**config.mk**
```make
export PLATFORM = asap7
export DESIGN_NAME = hazard_scoreboard
export DESIGN_NICKNAME = d
export VERILOG_FILES = /design/src/rtl/core_pkg.sv /design/src/rtl/sb_file.sv /design/src/rtl/hazard_scoreboard.sv
export SDC_FILE = /design/constraint.sdc
export NUM_CORES = 1
export LEC_CHECK = 0
export BUFFER_PORTS_ARGS = -buffer_cell BUFx2_ASAP7_75t_R
export CAP_MARGIN = 30
export CORE_MARGIN = 2
export CORE_UTILIZATION = 47
export CORNER = BC
export DETAILED_ROUTE_END_ITERATION = 10
export PLACE_DENSITY = 0.64
export SETUP_SLACK_MARGIN = 10.0
export SYNTH_ARGS = -nofsm -noshare
export SYNTH_HDL_FRONTEND = slang
export SYNTH_SLANG_ARGS = --single-unit
```
**constraint.sdc**
```tcl
# times in ps, capacitances in fF
create_clock -name clk -period 820 [get_ports clk]
set_input_delay 82 -clock clk [delete_from_list [all_inputs] [get_ports clk]]
set_output_delay 82 -clock clk [all_outputs]
set_load 0.5 [all_outputs]
```
**src/rtl/core_pkg.sv**
```systemverilog
// ============================================================================
// Module      : core_pkg
// Description : Shared latency constants and index types for the DP-stage
//               hazard scoreboard.
// Revision    : 1.0 - initial release
// ============================================================================
`default_nettype none

package core_pkg;

  localparam int LAT_W    = 3;
  localparam int LAT_ALU  = 0;
  localparam int LAT_LOAD = 1;
  localparam int LAT_FADD = 2;
  localparam int LAT_FMUL = 2;
  localparam int LAT_FDIV = 5;

  typedef logic [LAT_W-1:0] lat_t;
  typedef logic [4:0]       reg_idx_t;

endpackage : core_pkg

`default_nettype wire

```
**src/rtl/sb_file.sv**
```systemverilog
// ============================================================================
// Module      : sb_file
// Description : One register file's bank of in-flight countdown timers, with
//               load port, auto-decrement, indexed read ports and match-any.
// Revision    : 1.0 - initial release
// ============================================================================
`default_nettype none

module sb_file #(
  parameter int NREG     = 32,
  parameter int LAT_W    = 3,
  parameter int NRD      = 3,
  parameter bit TIE_ZERO = 1'b0
) (
  input  logic                          clk,
  input  logic                          rstn,
  input  logic                          load_en,
  input  core_pkg::reg_idx_t            load_idx,
  input  logic [LAT_W-1:0]              load_val,
  input  logic [NRD-1:0][4:0]           rd_idx,
  output logic [NRD-1:0][LAT_W-1:0]     rd_cnt,
  input  logic [LAT_W:0]                match_val,
  output logic                          match_any,
  output logic [NREG-1:0]               busy
);

  import core_pkg::*;

  logic [LAT_W-1:0] r_cnt [NREG];

  for (genvar g = 0; g < NREG; g++) begin : g_entry
    if (TIE_ZERO && g == 0) begin : g_tied
      assign r_cnt[g] = '0;
    end else begin : g_live
      // A load wins over the same-cycle decrement.
      always_ff @(posedge clk or negedge rstn) begin
        if (!rstn) begin
          r_cnt[g] <= '0;
        end else if (load_en && load_idx == reg_idx_t'(g)) begin
          r_cnt[g] <= load_val;
        end else if (r_cnt[g] != '0) begin
          r_cnt[g] <= r_cnt[g] - LAT_W'(1);
        end
      end
    end
    assign busy[g] = (r_cnt[g] != '0);
  end

  always_comb begin
    for (int j = 0; j < NRD; j++) begin
      rd_cnt[j] = r_cnt[rd_idx[j]];
    end
  end

  always_comb begin
    match_any = 1'b0;
    for (int i = 0; i < NREG; i++) begin
      if ({1'b0, r_cnt[i]} == match_val) match_any = 1'b1;
    end
  end

endmodule : sb_file

`default_nettype wire

```
**src/rtl/hazard_scoreboard.sv**
```systemverilog
// ============================================================================
// Module      : hazard_scoreboard
// Description : DP-stage issue-hazard unit: RAW, result-bus and WAW stalls
//               from per-register countdown timers (int and fp files).
//               Optional macro HAZARD_PERF_CNT_EN adds stall cycle counters.
// Revision    : 1.0 - initial release
// ============================================================================
`default_nettype none

module hazard_scoreboard #(
  parameter int LAT_W = 3,
  parameter int NREG  = 32
) (
  input  logic                 clk,
  input  logic                 rstn,
  input  core_pkg::reg_idx_t   rs1_dp,
  input  core_pkg::reg_idx_t   rs2_dp,
  input  core_pkg::reg_idx_t   rs3_dp,
  input  logic [2:0]           rs_fpu_dp,
  input  logic [2:0]           rs_use_dp,
  input  core_pkg::reg_idx_t   rd_dp,
  input  logic                 rd_fpu_dp,
  input  logic                 reg_write_dp,
  input  logic                 valid_dp,
  input  logic [LAT_W-1:0]     lat_dp,
  input  logic                 flush_dp,
  output logic                 stall_dp,
  output logic                 issue_dp,
`ifdef HAZARD_PERF_CNT_EN
  output logic [31:0]          stall_cycles,
  output logic [31:0]          stall_raw_cycles,
`endif
  output logic [NREG-1:0]      busy_int,
  output logic [NREG-1:0]      busy_fp
);

  import core_pkg::*;

  localparam int c_NRD = 4;  // rs1, rs2, rs3, rd

  logic [c_NRD-1:0][4:0]       w_rd_idx;
  logic [c_NRD-1:0][LAT_W-1:0] w_int_cnt;
  logic [c_NRD-1:0][LAT_W-1:0] w_fp_cnt;
  logic [LAT_W:0]              w_lat_p1;
  logic                        w_int_match;
  logic                        w_fp_match;
  logic                        w_load;
  logic [2:0]                  w_src_busy;
  logic [LAT_W-1:0]            w_dst_cnt;
  logic                        w_raw;
  logic                        w_bus;
  logic                        w_waw;

  assign w_rd_idx = {rd_dp, rs3_dp, rs2_dp, rs1_dp};
  assign w_lat_p1 = {1'b0, lat_dp} + (LAT_W+1)'(1);
  assign w_load   = issue_dp & reg_write_dp;

  sb_file #(.NREG(NREG), .LAT_W(LAT_W), .NRD(c_NRD), .TIE_ZERO(1'b1)) u_int (
    .clk       (clk),
    .rstn      (rstn),
    .load_en   (w_load & ~rd_fpu_dp),
    .load_idx  (rd_dp),
    .load_val  (lat_dp),
    .rd_idx    (w_rd_idx),
    .rd_cnt    (w_int_cnt),
    .match_val (w_lat_p1),
    .match_any (w_int_match),
    .busy      (busy_int)
  );

  sb_file #(.NREG(NREG), .LAT_W(LAT_W), .NRD(c_NRD), .TIE_ZERO(1'b0)) u_fp (
    .clk       (clk),
    .rstn      (rstn),
    .load_en   (w_load & rd_fpu_dp),
    .load_idx  (rd_dp),
    .load_val  (lat_dp),
    .rd_idx    (w_rd_idx),
    .rd_cnt    (w_fp_cnt),
    .match_val (w_lat_p1),
    .match_any (w_fp_match),
    .busy      (busy_fp)
  );

  // Source bit order in rs_fpu_dp/rs_use_dp is [2]=rs1, [1]=rs2, [0]=rs3.
  always_comb begin
    w_src_busy = '0;
    for (int i = 0; i < 3; i++) begin
      w_src_busy[2-i] = rs_use_dp[2-i] &
        ((rs_fpu_dp[2-i] ? w_fp_cnt[i] : w_int_cnt[i]) != '0);
    end
  end

  assign w_dst_cnt = rd_fpu_dp ? w_fp_cnt[3] : w_int_cnt[3];
  assign w_raw     = |w_src_busy;
  assign w_bus     = reg_write_dp & (w_int_match | w_fp_match);
  assign w_waw     = reg_write_dp & ({1'b0, w_dst_cnt} >= w_lat_p1);

  assign stall_dp = rstn & valid_dp & ~flush_dp & (w_raw | w_bus | w_waw);
  assign issue_dp = rstn & valid_dp & ~flush_dp & ~stall_dp;

`ifdef HAZARD_PERF_CNT_EN
  logic [31:0] r_stall_cycles;
  logic [31:0] r_stall_raw_cycles;

  always_ff @(posedge clk or negedge rstn) begin
    if (!rstn) begin
      r_stall_cycles     <= '0;
      r_stall_raw_cycles <= '0;
    end else begin
      if (stall_dp) r_stall_cycles <= r_stall_cycles + 32'd1;
      if (stall_dp & w_raw & ~w_bus & ~w_waw) r_stall_raw_cycles <= r_stall_raw_cycles + 32'd1;
    end
  end

  assign stall_cycles     = r_stall_cycles;
  assign stall_raw_cycles = r_stall_raw_cycles;
`endif

`ifndef SYNTHESIS
  a_lat_legal: assert property (@(posedge clk) disable iff (!rstn)
    (valid_dp && !flush_dp && reg_write_dp) |-> (lat_dp != '1));
`endif

endmodule : hazard_scoreboard

`default_nettype wire

```
==> out/metrics.csv, run 1 <==
stage,metric,value,unit
placed_design,GP Congestion,0.664,
synth,simple-gate share of the synthesized area,0.311,
die,I/O pins,101,
detailed_routing,WL per Instance,3.49,um
synth,Syn. warnings,1,
die,Die Span Y,29.3,um
die,row cnt,93,
sta,max-slew violations,26,
setup_path,"Buf+Inv Stages, Crit Path",4,
sta,RSZ-0062 raised after global routing,false,
sta,final setup TNS,0,ps
sta,Hold WS,27.2,ps
pwr,leakage power,0.191,uW
cells_and_area,filler instances,3449,
synth,post-synth top area cell,DFFASRHQNx1,
global_route,vias in the first global route,21300,
run,Max Cap Viol,0,
cells_and_area,Nets,2683,
cells_and_area,fin cells,2892,
cells_and_area,FF+latch area,71.6,um^2
cells_and_area,multi-input combinational cell area,198,um^2
synth,"FF+latch count, synth",189,
synth,Synth Cell Area,301,um^2
setup_path,Max stage delay on crit path,70,ps
synth,post-synthesis sequential area ratio,0.238,
placed_design,Inst Count DP,2862,
die,Initial Utilization,0.476,
detailed_routing,DRC violations left,0,
cells_and_area,final core utilization,0.493,
synth,Yosys top cell area share,0.238,
detailed_routing,Post-DRT Antenna Nets,0,
placed_design,port bufs,99,
clock_tree,Worst-Skew Late Latency,87,ps
detailed_routing,DR iter-0 viols,750,
cells_and_area,diode count,0,
sta,relative slew slack,-0.0765,
setup_path,crit end category,register,
global_route,Tot GR Track Use,0.136,
sta,Tmin final,650,ps
detailed_routing,Vias/cell,9.09,
synth,asr flop ratio synth,1.00,
clock_tree,Worst-path clk slew,13,ps
clock_tree,clock buffer depth,2,
setup_path,Setup CP Type,input port to register,
setup_path,Critical Path RT,879,ps
hold_path,Hold WC Path Type,input port to async pin,
setup_path,slowest CP cell,INVx1,
cells_and_area,Layout area overhead,3.61,%
setup_path,cell mode on critical path,OR3x1,
sta,Final Hold Vio Count,0,
clock_tree,clk root buf,BUFx8,
synth,Synth Flop Type,DFFASRHQNx1,
sta,Setup Viol. Count Final,0,
setup_path,CP startpoint kind,input port,
die,Die ar.,859,um^2
clock_tree,CTS sink cnt,189,
clock_tree,CTS Hold Bufs,0,
synth,XOR/XNOR share of the synthesized area,0.0682,
synth,syn_area_per_cell,0.116,um^2
die,Core Area,633,um^2
clock_tree,CTS tree,built,
synth,Synth top cells by count,"BUFx2, INVx1, NAND2x1",
global_route,global-route wire length before repair,14.1,mm
pwr,Power Dens Cells,2770,nW/um^2
global_route,largest net degree at the start of global routing,100,
clock_tree,number of buffers created by CTS,17,
detailed_routing,total number of vias,26300,
setup_path,crit path max fanout,88,
status,violated checks,slew limit,
sta,Max Fclk,1.54,GHz
clock_tree,setup bufs post-CTS,0,
die,Die W,29.3,um
clock_tree,post-CTS resize count,0,
cells_and_area,layout cell share with drive strength beyond 1,0.313,
detailed_routing,Detailed Route WL,10.1,mm
global_route,GRT overflow,0,
synth,largest family of logic cells by synthesized area,simple AND/OR/NAND/NOR gates,
synth,Synth area leaders,"DFFASRHQNx1, OA211x2, OA21x2",
setup_path,"Cell Chain, Critical Path",BUFx2 -> INVx1 -> BUFx3 -> OA211x2 -> OA21x2 -> OR4x1 -> OR3x1 -> AO32x1 -> MAJx2 -> AO211x2 -> AO221x2 -> BUFx6f -> OR3x1 -> OAI21x1,
synth,Cells after Synth,2590,
sta,worst slew pin tran,344,ps
placed_design,Final HPWL DP,7.52,mm
pwr,maximum vdd ir drop,2.16,mV
synth,cell with the most instances after synthesis,BUFx2,
synth,area share of fa/ha/maj cells after synthesis,0.000436,
setup_path,CP Data Arrival Time,708,ps
synth,Compound-Gate Fraction of Synth Area,0.278,
sta,Clock Skews,31.4,ps
status,status,"finished, violations left",
detailed_routing,total iterations of the first detailed-routing run,5,
clock_tree,H-tree lvl count,4,
setup_path,crit-path leading delay family,buffers and inverters,
synth,Netlist cell types,44,
sta,"Period Utilization, post-route",0.792,
[placed cells by master (no fill, tap or decap), types with 13 or more instances in the layout]
cell type,netlist,layout
AND2x2,89,89
AND3x1,148,148
AND4x1,31,31
AO21x1,224,224
AO221x1,20,19
AO32x1,13,13
AOI21x1,30,30
BUFx16f,0,18
BUFx2,236,95
DFFASRHQNx1,189,189
INVx1,230,230
NAND2x1,227,227
NAND3x1,17,17
NOR2x1,107,107
NOR2x2,21,21
NOR3x1,39,39
OA211x2,192,192
OA21x2,219,219
OAI21x1,66,66
OR2x2,30,30
OR3x1,171,171
OR4x1,88,88
TIEHIx1,1,189
XNOR2x2,112,112
[final timing paths]
| check | from | to | slack (ps) | cells after the start |
|---|---|---|---|---|
| max | rd_dp[1] | u_fp.r_cnt[71]$_DFFE_PN0P_ | 170 | 14 |
| min | rstn | u_int.r_cnt[24]$_DFFE_PN0P_ | 27 | 1 |
| max reg2reg | u_int.r_cnt[38]$_DFFE_PN0P_ | u_fp.r_cnt[71]$_DFFE_PN0P_ | 264 | 12 |
| min reg2reg | u_int.r_cnt[33]$_DFFE_PN0P_ | u_int.r_cnt[35]$_DFFE_PN0P_ | 52 | 2 |
| max in group asynchronous | rstn | u_fp.r_cnt[70]$_DFFE_PN0P_ | 654 | 2 |
| min in group clk | rd_fpu_dp | u_int.r_cnt[72]$_DFFE_PN0P_ | 28 | 3 |
[flip-flops by register name (all words and copies together) (netlist names)]
name / cells
u_fp.r_cnt: 96
u_int.r_cnt: 93
[worst register-to-register path: stages (launching register included)]
cell and delay [ps]:
DFFASRHQNx1 66, XNOR2x2 39, AND3x1 14, OA211x2 22
OR4x1 31, OR5x1 34, OR5x1 35, OR4x1 31
AO211x2 18, AO221x2 36, BUFx6f 26, OR3x1 170
OAI21x1 7
[logic make-up (layout without fill, tap and decap cells)]
group,after synthesis,in the layout
DFF,189,189
adders and majority gates,1,1
AOI/OAI and AO/OA,787,787
xor gates and xnor gates,127,127
and+or+nand+nor,985,985
buffers and inverters,499,380
other,2,190
[report_power, final]
part | switching, uW | leakage [uW] | total [uW] | internal [uW]
registers | 11.8 | 0.0188 | 209 | 197
clock network | 159 | 0.00670 | 386 | 226
logic | 159 | 0.166 | 269 | 110
[final cells by class]
class                           count  area share
Clock buffer                       20      0.0191
Sequential cell                   189       0.230
Tie cell                          190      0.0266
Tap cell                          233      0.0218
Inverter                          230      0.0322
Multi-Input combinational cell   1900       0.635
Timing Repair Buffer              120      0.0327
Clock inverter                     10     0.00299
[layer usage]
layer / track usage / wire (um) / vias up
M3: 0.264 / 4720 / 2524
M7: 0 / 0 / -
M4: 0.0593 / 1690 / 245
M5: 0.0373 / 373 / 10
M2: 0.304 / 3320 / 14600
M1: - / - / 8936
M6: 0 / 4 / 0
[stage by stage]
| step | instance area (um^2) | total power, uW | worst slack [ps] |
|---|---|---|---|
| floorplan | 309 | 437 | 345 |
| global placement | 304 | 474 | 215 |
| finish | 312 | 864 | 170 |
| detailed placement | 305 | 476 | 215 |
| global route | 312 | 880 | 201 |
| CTS | 312 | 849 | 221 |
Note: power is estimated with default switching activity, not from simulation.
==> run 2, diff against run 1 <==
--- a/config.mk
+++ b/config.mk
@@ -11,7 +11,7 @@
 export CORE_UTILIZATION = 47
 export CORNER = BC
 export DETAILED_ROUTE_END_ITERATION = 10
-export PLACE_DENSITY = 0.64
+export PLACE_DENSITY = 0.66
 export SETUP_SLACK_MARGIN = 10.0
 export SYNTH_ARGS = -nofsm -noshare
 export SYNTH_HDL_FRONTEND = slang
==> constraint.sdc (replaced) <==
# times in ps, capacitances in fF
create_clock -name clk -period 555 [get_ports clk]
set_input_delay 55.5 -clock clk [delete_from_list [all_inputs] [get_ports clk]]
set_output_delay 55.5 -clock clk [all_outputs]
set_load 0.5 [all_outputs]
==> out/metrics.csv, run 2 (synthesis gave the netlist of run 1 again) <==
stage,metric,value,unit,change
status,status,"finished, final reports clean",,"was finished, violations left"
detailed_routing,DR iter-0 viols,810,,was 750
clock_tree,Worst-Skew Late Latency,67,ps,was 87 ps
sta,final setup TNS,0,ps,unchanged
pwr,maximum vdd ir drop,4.13,mV,was 2.16 mV
sta,Clock Skews,7.16,ps,was 31.4 ps
die,Initial Utilization,0.476,,unchanged
setup_path,CP startpoint kind,register,,was input port
pwr,sequential share of power,0.242,,about the same
die,Die ar.,859,um^2,unchanged
sta,relative slew slack,0.266,,was -0.0765
pwr,clock power share,0.444,,was 0.446
global_route,global-route wire length before repair,14.1,mm,about the same
global_route,GRT overflow,0,,unchanged
die,Core Area,633,um^2,unchanged
setup_path,crit path max fanout,7,,was 88
clock_tree,post-CTS resize count,0,,unchanged
clock_tree,clk root buf,BUFx8,,unchanged
setup_path,Critical Path RT,500,ps,was 879 ps
global_route,largest net degree at the start of global routing,69,,was 100
die,I/O pins,101,,unchanged
cells_and_area,Largest Register,u_fp.r_cnt,,unchanged
clock_tree,number of buffers created by CTS,17,,unchanged
detailed_routing,M3 wire length,4.75,mm,was 4.72 mm
detailed_routing,M4 wire length,1.70,mm,was 1.69 mm
cells_and_area,diode count,0,,unchanged
clock_tree,setup bufs post-CTS,0,,unchanged
clock_tree,CTS sink cnt,189,,unchanged
cells_and_area,"commonest non-fill, non-tap cell in the layout",INVx1,,unchanged
cells_and_area,biggest regs,"u_fp.r_cnt x96, u_int.r_cnt x93",,unchanged
detailed_routing,M2 wire length,3.29,mm,was 3.32 mm
cells_and_area,fin cells,2928,,"was 2,892"
die,row cnt,93,,unchanged
run,Max Cap Viol,0,,unchanged
pwr,Power Dens Cells,4040,nW/um^2,was 2770 nW/um^2
detailed_routing,DRC violations left,0,,unchanged
cells_and_area,final instance area,317,um^2,was 312 um^2
cells_and_area,Nets,2717,,"was 2,683"
sta,Final Hold Vio Count,0,,unchanged
die,Die W,29.3,um,unchanged
sta,Tmin final,478,ps,
pwr,P_sw,511,uW,was 330 uW
cells_and_area,layout cell share with drive strength beyond 1,0.322,,was 0.313
placed_design,port bufs,99,,unchanged
die,Die Span Y,29.3,um,unchanged
detailed_routing,Detailed Route WL,10.1,mm,about the same
sta,max-slew violations,0,,was 26
clock_tree,Worst-path clk slew,12,ps,was 13 ps
sta,worst slew pin tran,235,ps,was 344 ps
detailed_routing,Post-DRT Antenna Nets,0,,unchanged
setup_path,Setup CP Type,register to primary output,,was input port to register
clock_tree,CTS tree,built,,unchanged
cells_and_area,filler instances,3461,,"was 3,449"
clock_tree,CTS Hold Bufs,0,,unchanged
cells_and_area,max reg flops,96,,unchanged
sta,Max Fclk,2.09,GHz,
sta,Hold WS,19.3,ps,was 27.2 ps
sta,Setup Viol. Count Final,0,,unchanged
global_route,Tot GR Track Use,0.136,,about the same
pwr,combinational power share,0.314,,was 0.312
detailed_routing,WL per Instance,3.45,um,was 3.49 um
hold_path,Hold WC Path Type,input port to async pin,,unchanged
setup_path,R2R depth,12,,unchanged
cells_and_area,Layout area overhead,5.12,%,was 3.61%
placed_design,GP Congestion,0.665,,was 0.664
sta,RSZ-0062 raised after global routing,false,,unchanged
setup_path,CP Data Arrival Time,423,ps,was 708 ps
cells_and_area,most frequent cells in the layout,"INVx1, NAND2x1, AO21x1",,unchanged
detailed_routing,total number of vias,26700,,"was 26,300"
pwr,Int Power,767,uW,was 533 uW
detailed_routing,total iterations of the first detailed-routing run,4,,was 5
placed_design,"Cell Area, Placed",308,um^2,was 305 um^2
global_route,vias in the first global route,21800,,"was 21,300"
pwr,leakage power,0.193,uW,was 0.191 uW
placed_design,Final HPWL DP,7.71,mm,was 7.52 mm
pwr,switch share,0.400,,was 0.382
sta,"Period Utilization, post-route",0.862,,
clock_tree,H-tree lvl count,4,,unchanged
detailed_routing,Vias/cell,9.12,,was 9.09
setup_path,crit end category,primary output,,was register
placed_design,Inst Count DP,2896,,"was 2,862"
clock_tree,clock buffer depth,2,,unchanged
cells_and_area,final core utilization,0.500,,was 0.493
run 2: worst paths after layout:
path / from / end / slack [ps]
worst max-delay path: u_int.r_cnt[14]$_DFFE_PN0P_ / stall_dp / 77
worst min-delay path: rstn / u_fp.r_cnt[76]$_DFFE_PN0P_ / 19
worst max register to register: u_int.r_cnt[14]$_DFFE_PN0P_ / u_int.r_cnt[61]$_DFFE_PN0P_ / 88
worst min register to register: u_int.r_cnt[44]$_DFFE_PN0P_ / u_int.r_cnt[44]$_DFFE_PN0P_ / 57
max in group asynchronous: rstn / u_int.r_cnt[88]$_DFFE_PN0P_ / 372
min in group clk: rd_fpu_dp / u_int.r_cnt[72]$_DFFE_PN0P_ / 21
run 2: through the flow:
stage	total power (uW)	worst slack [ps]
after global placement	705	72.9
final	1280	76.6
after global routing	1310	70.4
after floorplan	645	133
after CTS	1270	80.8
after detailed placement	707	70.3
run 2: power by group through the flow:
| stage | logic (uW) | registers [uW] | clock network (uW) |
|---|---|---|---|
| 6_report | 401 | 309 | 568 |
| 3_5_place_dp | 392 | 316 | 0 |
| 5_1_grt | 410 | 309 | 587 |
| 3_3_place_gp | 389 | 315 | 0 |
| 2_1_floorplan | 339 | 306 | 0 |
| 4_1_cts | 393 | 309 | 568 |
run 2: worst max-delay path: stages, from the launching register on:
cell         delay [ps]
DFFASRHQNx1          59
XNOR2x2              35
AND3x1               14
OA211x2              24
OR4x1                34
OR5x1                34
OR5x1                35
OR4x1                28
AO211x2              16
AO221x2              36
AND2x2               22
BUFx2                15
run 2: metal layers:
metal | vias up | share of wire | track usage
M7 | - | 0.0020 | 0.00188
M6 | 8 | 0.00099 | 0.000564
M5 | 12 | 0.034 | 0.0342
M4 | 264 | 0.17 | 0.0613
M3 | 2643 | 0.47 | 0.267
M2 | 14800 | 0.32 | 0.303
M1 | 9007 | - | -
run 2: layout make-up:
class | instances | area (um^2) | area share
tie cells | 190 | 8.31 | 0.0263
well taps | 233 | 6.79 | 0.0215
flip-flops and latches | 189 | 71.6 | 0.226
clock inverters | 14 | 2.97 | 0.00940
multi-input cells | 1900 | 198 | 0.626
clock buffers | 18 | 5.54 | 0.0175
inverters | 230 | 10.1 | 0.0318
repair buffers | 154 | 13.1 | 0.0415
==> run 3, diff against run 2 <==
--- a/config.mk
+++ b/config.mk
@@ -11,6 +11,7 @@
 export CORE_UTILIZATION = 47
 export CORNER = BC
 export DETAILED_ROUTE_END_ITERATION = 10
+export GPL_TIMING_DRIVEN = 0
 export PLACE_DENSITY = 0.66
 export SETUP_SLACK_MARGIN = 10.0
 export SYNTH_ARGS = -nofsm -noshare
==> out/metrics.csv, run 3 (synthesis gave the netlist of run 1 again) <==
stage,metric,value,unit,change
clock_tree,number of buffers created by CTS,17,,unchanged
setup_path,CP startpoint kind,register,,unchanged
sta,max-slew violations,0,,unchanged
cells_and_area,"commonest non-fill, non-tap cell in the layout",BUFx2,,was INVx1
setup_path,Critical Path RT,500,ps,about the same
detailed_routing,total iterations of the first detailed-routing run,5,,was 4
global_route,M2 Usage GRT,0.347,,was 0.303
die,row cnt,93,,unchanged
detailed_routing,WL per Instance,4.12,um,was 3.45 um
cells_and_area,Nets,2927,,"was 2,717"
die,I/O pins,101,,unchanged
placed_design,GP Congestion,0.802,,was 0.665
sta,Clock Skews,27.3,ps,was 7.16 ps
sta,final worst slack,20.1,ps,was 76.6 ps
cells_and_area,final core utilization,0.524,,was 0.500
hold_path,Hold WC Path Type,input port to async pin,,unchanged
sta,Setup Viol. Count Final,0,,unchanged
die,Die ar.,859,um^2,unchanged
clock_tree,clk root buf,BUFx8,,unchanged
run,Max Cap Viol,0,,unchanged
cells_and_area,Largest Register,u_fp.r_cnt,,unchanged
setup_path,worst flop-to-flop path startpoint,u_fp.r_cnt[17]$_DFFE_PN0P_,,was u_int.r_cnt[14]$_DFFE_PN0P_
cells_and_area,fin cells,3138,,"was 2,928"
detailed_routing,DRC violations left,0,,unchanged
detailed_routing,DR iter-0 viols,888,,was 810
die,Core Area,633,um^2,unchanged
pwr,leakage power,0.210,uW,was 0.193 uW
pwr,Final Total Pwr,1340,uW,was 1280 uW
clock_tree,Worst-Skew Late Latency,84,ps,was 67 ps
cells_and_area,final instance area,332,um^2,was 317 um^2
sta,RSZ-0062 raised after global routing,false,,unchanged
clock_tree,Worst-path clk slew,13,ps,was 12 ps
cells_and_area,filler instances,3548,,"was 3,461"
die,Die W,29.3,um,unchanged
setup_path,crit path max fanout,19,,was 7
clock_tree,CTS tree,built,,unchanged
detailed_routing,Vias/cell,9.40,,was 9.12
sta,worst slew pin tran,164,ps,was 235 ps
global_route,largest net degree at the start of global routing,69,,unchanged
setup_path,crit end category,primary output,,unchanged
global_route,GRT busiest layer,M2,,unchanged
cells_and_area,max reg flops,96,,unchanged
cells_and_area,most frequent cells in the layout,"BUFx2, INVx1, NAND2x1",,"was INVx1, NAND2x1, AO21x1"
global_route,Tot GR Track Use,0.173,,was 0.136
pwr,maximum vdd ir drop,2.85,mV,was 4.13 mV
sta,Final Hold Vio Count,0,,unchanged
global_route,M3 Usage GRT,0.326,,was 0.267
global_route,GRT overflow,0,,unchanged
detailed_routing,Detailed Route WL,12.9,mm,was 10.1 mm
clock_tree,clock buffer depth,2,,unchanged
placed_design,port bufs,90,,was 99
placed_design,Inst Count DP,3104,,"was 2,896"
sta,relative slew slack,0.488,,was 0.266
placed_design,DP Worst Slack,58.6,ps,was 70.3 ps
sta,Tmin final,535,ps,was 478 ps
global_route,GRT M4 Usage,0.114,,was 0.0613
setup_path,Worst R2R Setup Slack,90,ps,was 88 ps
sta,"Period Utilization, post-route",0.964,,was 0.862
placed_design,"Cell Area, Placed",324,um^2,was 308 um^2
setup_path,reg2reg end,u_int.r_cnt[52]$_DFFE_PN0P_,,was u_int.r_cnt[61]$_DFFE_PN0P_
status,status,"finished, final reports clean",,unchanged
clock_tree,H-tree lvl count,4,,unchanged
die,Die Span Y,29.3,um,unchanged
sta,Max Fclk,1.87,GHz,was 2.09 GHz
detailed_routing,Post-DRT Antenna Nets,0,,unchanged
setup_path,Setup CP Type,register to primary output,,unchanged
detailed_routing,total number of vias,29500,,"was 26,700"
setup_path,CP Data Arrival Time,479,ps,was 423 ps
global_route,global-route wire length before repair,17.3,mm,was 14.1 mm
clock_tree,CTS sink cnt,189,,unchanged
cells_and_area,layout cell share with drive strength beyond 1,0.371,,was 0.322
pwr,Power Dens Cells,4030,nW/um^2,was 4040 nW/um^2
setup_path,R2R depth,14,,was 12
die,Initial Utilization,0.476,,unchanged
placed_design,Final HPWL DP,10.0,mm,was 7.71 mm
cells_and_area,biggest regs,"u_fp.r_cnt x96, u_int.r_cnt x93",,unchanged
cells_and_area,diode count,0,,unchanged
global_route,vias in the first global route,24300,,"was 21,800"
cells_and_area,Layout area overhead,10.3,%,was 5.12%
[run 3: worst max-delay path: stages (launching register included)]
cell,delay [ps]
DFFASRHQNx1,62
XNOR2x2,36
AND3x1,14
OA211x2,25
OR4x1,30
OR4x1,34
OR5x1,34
OR4x1,26
AO211x2,17
AO221x1,27
BUFx4f,23
BUFx12f,21
AND2x2,20
BUFx2,13
[run 3: layout make-up]
| type | count | area, um^2 | area share |
|---|---|---|---|
| flip-flops and latches | 189 | 71.6 | 0.216 |
| tie cells | 190 | 8.31 | 0.0250 |
| inverters | 230 | 10.1 | 0.0303 |
| repair buffers | 96 | 7.77 | 0.0234 |
| clock buffers | 18 | 5.48 | 0.0165 |
| multi-input cells | 1900 | 198 | 0.596 |
| well taps | 233 | 6.79 | 0.0205 |
| plain buffers | 268 | 21.2 | 0.0639 |
| clock inverters | 14 | 2.77 | 0.00834 |
[run 3: power breakdown]
part	leakage [uW]	switching, uW	internal [uW]	total (uW)
clock	0.00673	254	315	569
sequential	0.0188	10.4	291	302
combinational	0.184	284	184	468
[run 3: how the worst max path moves through the flow]
| stage | startpoint | end | slack [ps] | depth (start not counted) |
|---|---|---|---|---|
| after floorplan | rd_dp[0] | stall_dp | 133 | 16 |
| after global placement | rstn | u_fp.r_cnt[64]$_DFFE_PN0P_ | -37 | 7 |
| after detailed placement | rd_dp[1] | stall_dp | 59 | 16 |
| after CTS | u_int.r_cnt[14]$_DFFE_PN0P_ | stall_dp | 14 | 14 |
| after global routing | u_fp.r_cnt[14]$_DFFE_PN0P_ | stall_dp | 19 | 14 |
| final | u_fp.r_cnt[17]$_DFFE_PN0P_ | stall_dp | 20 | 13 |
[run 3: metrics by stage]
step                setup TNS, ps  hold WS, ps
global placement            -2676         56.2
global route                    0         8.80
floorplan                       0         38.6
finish                          0         6.81
detailed placement              0         57.6
CTS                             0        0.941
[run 3: layer usage]
layer | share of wire | wire [um]
M7 | 0.0024 | 31
M6 | 0.0039 | 50
M5 | 0.063 | 819
M4 | 0.21 | 2690
M3 | 0.44 | 5710
M2 | 0.28 | 3650
[run 3: repair_timing]
action | in CTS | in global routing
setup endpoints to repair | 0 | 2
setup buffers | 0 | 0
hold buffers | 0 | 3
resized for setup | 0 | 2
endpoints found under the hold margin | 0 | 23
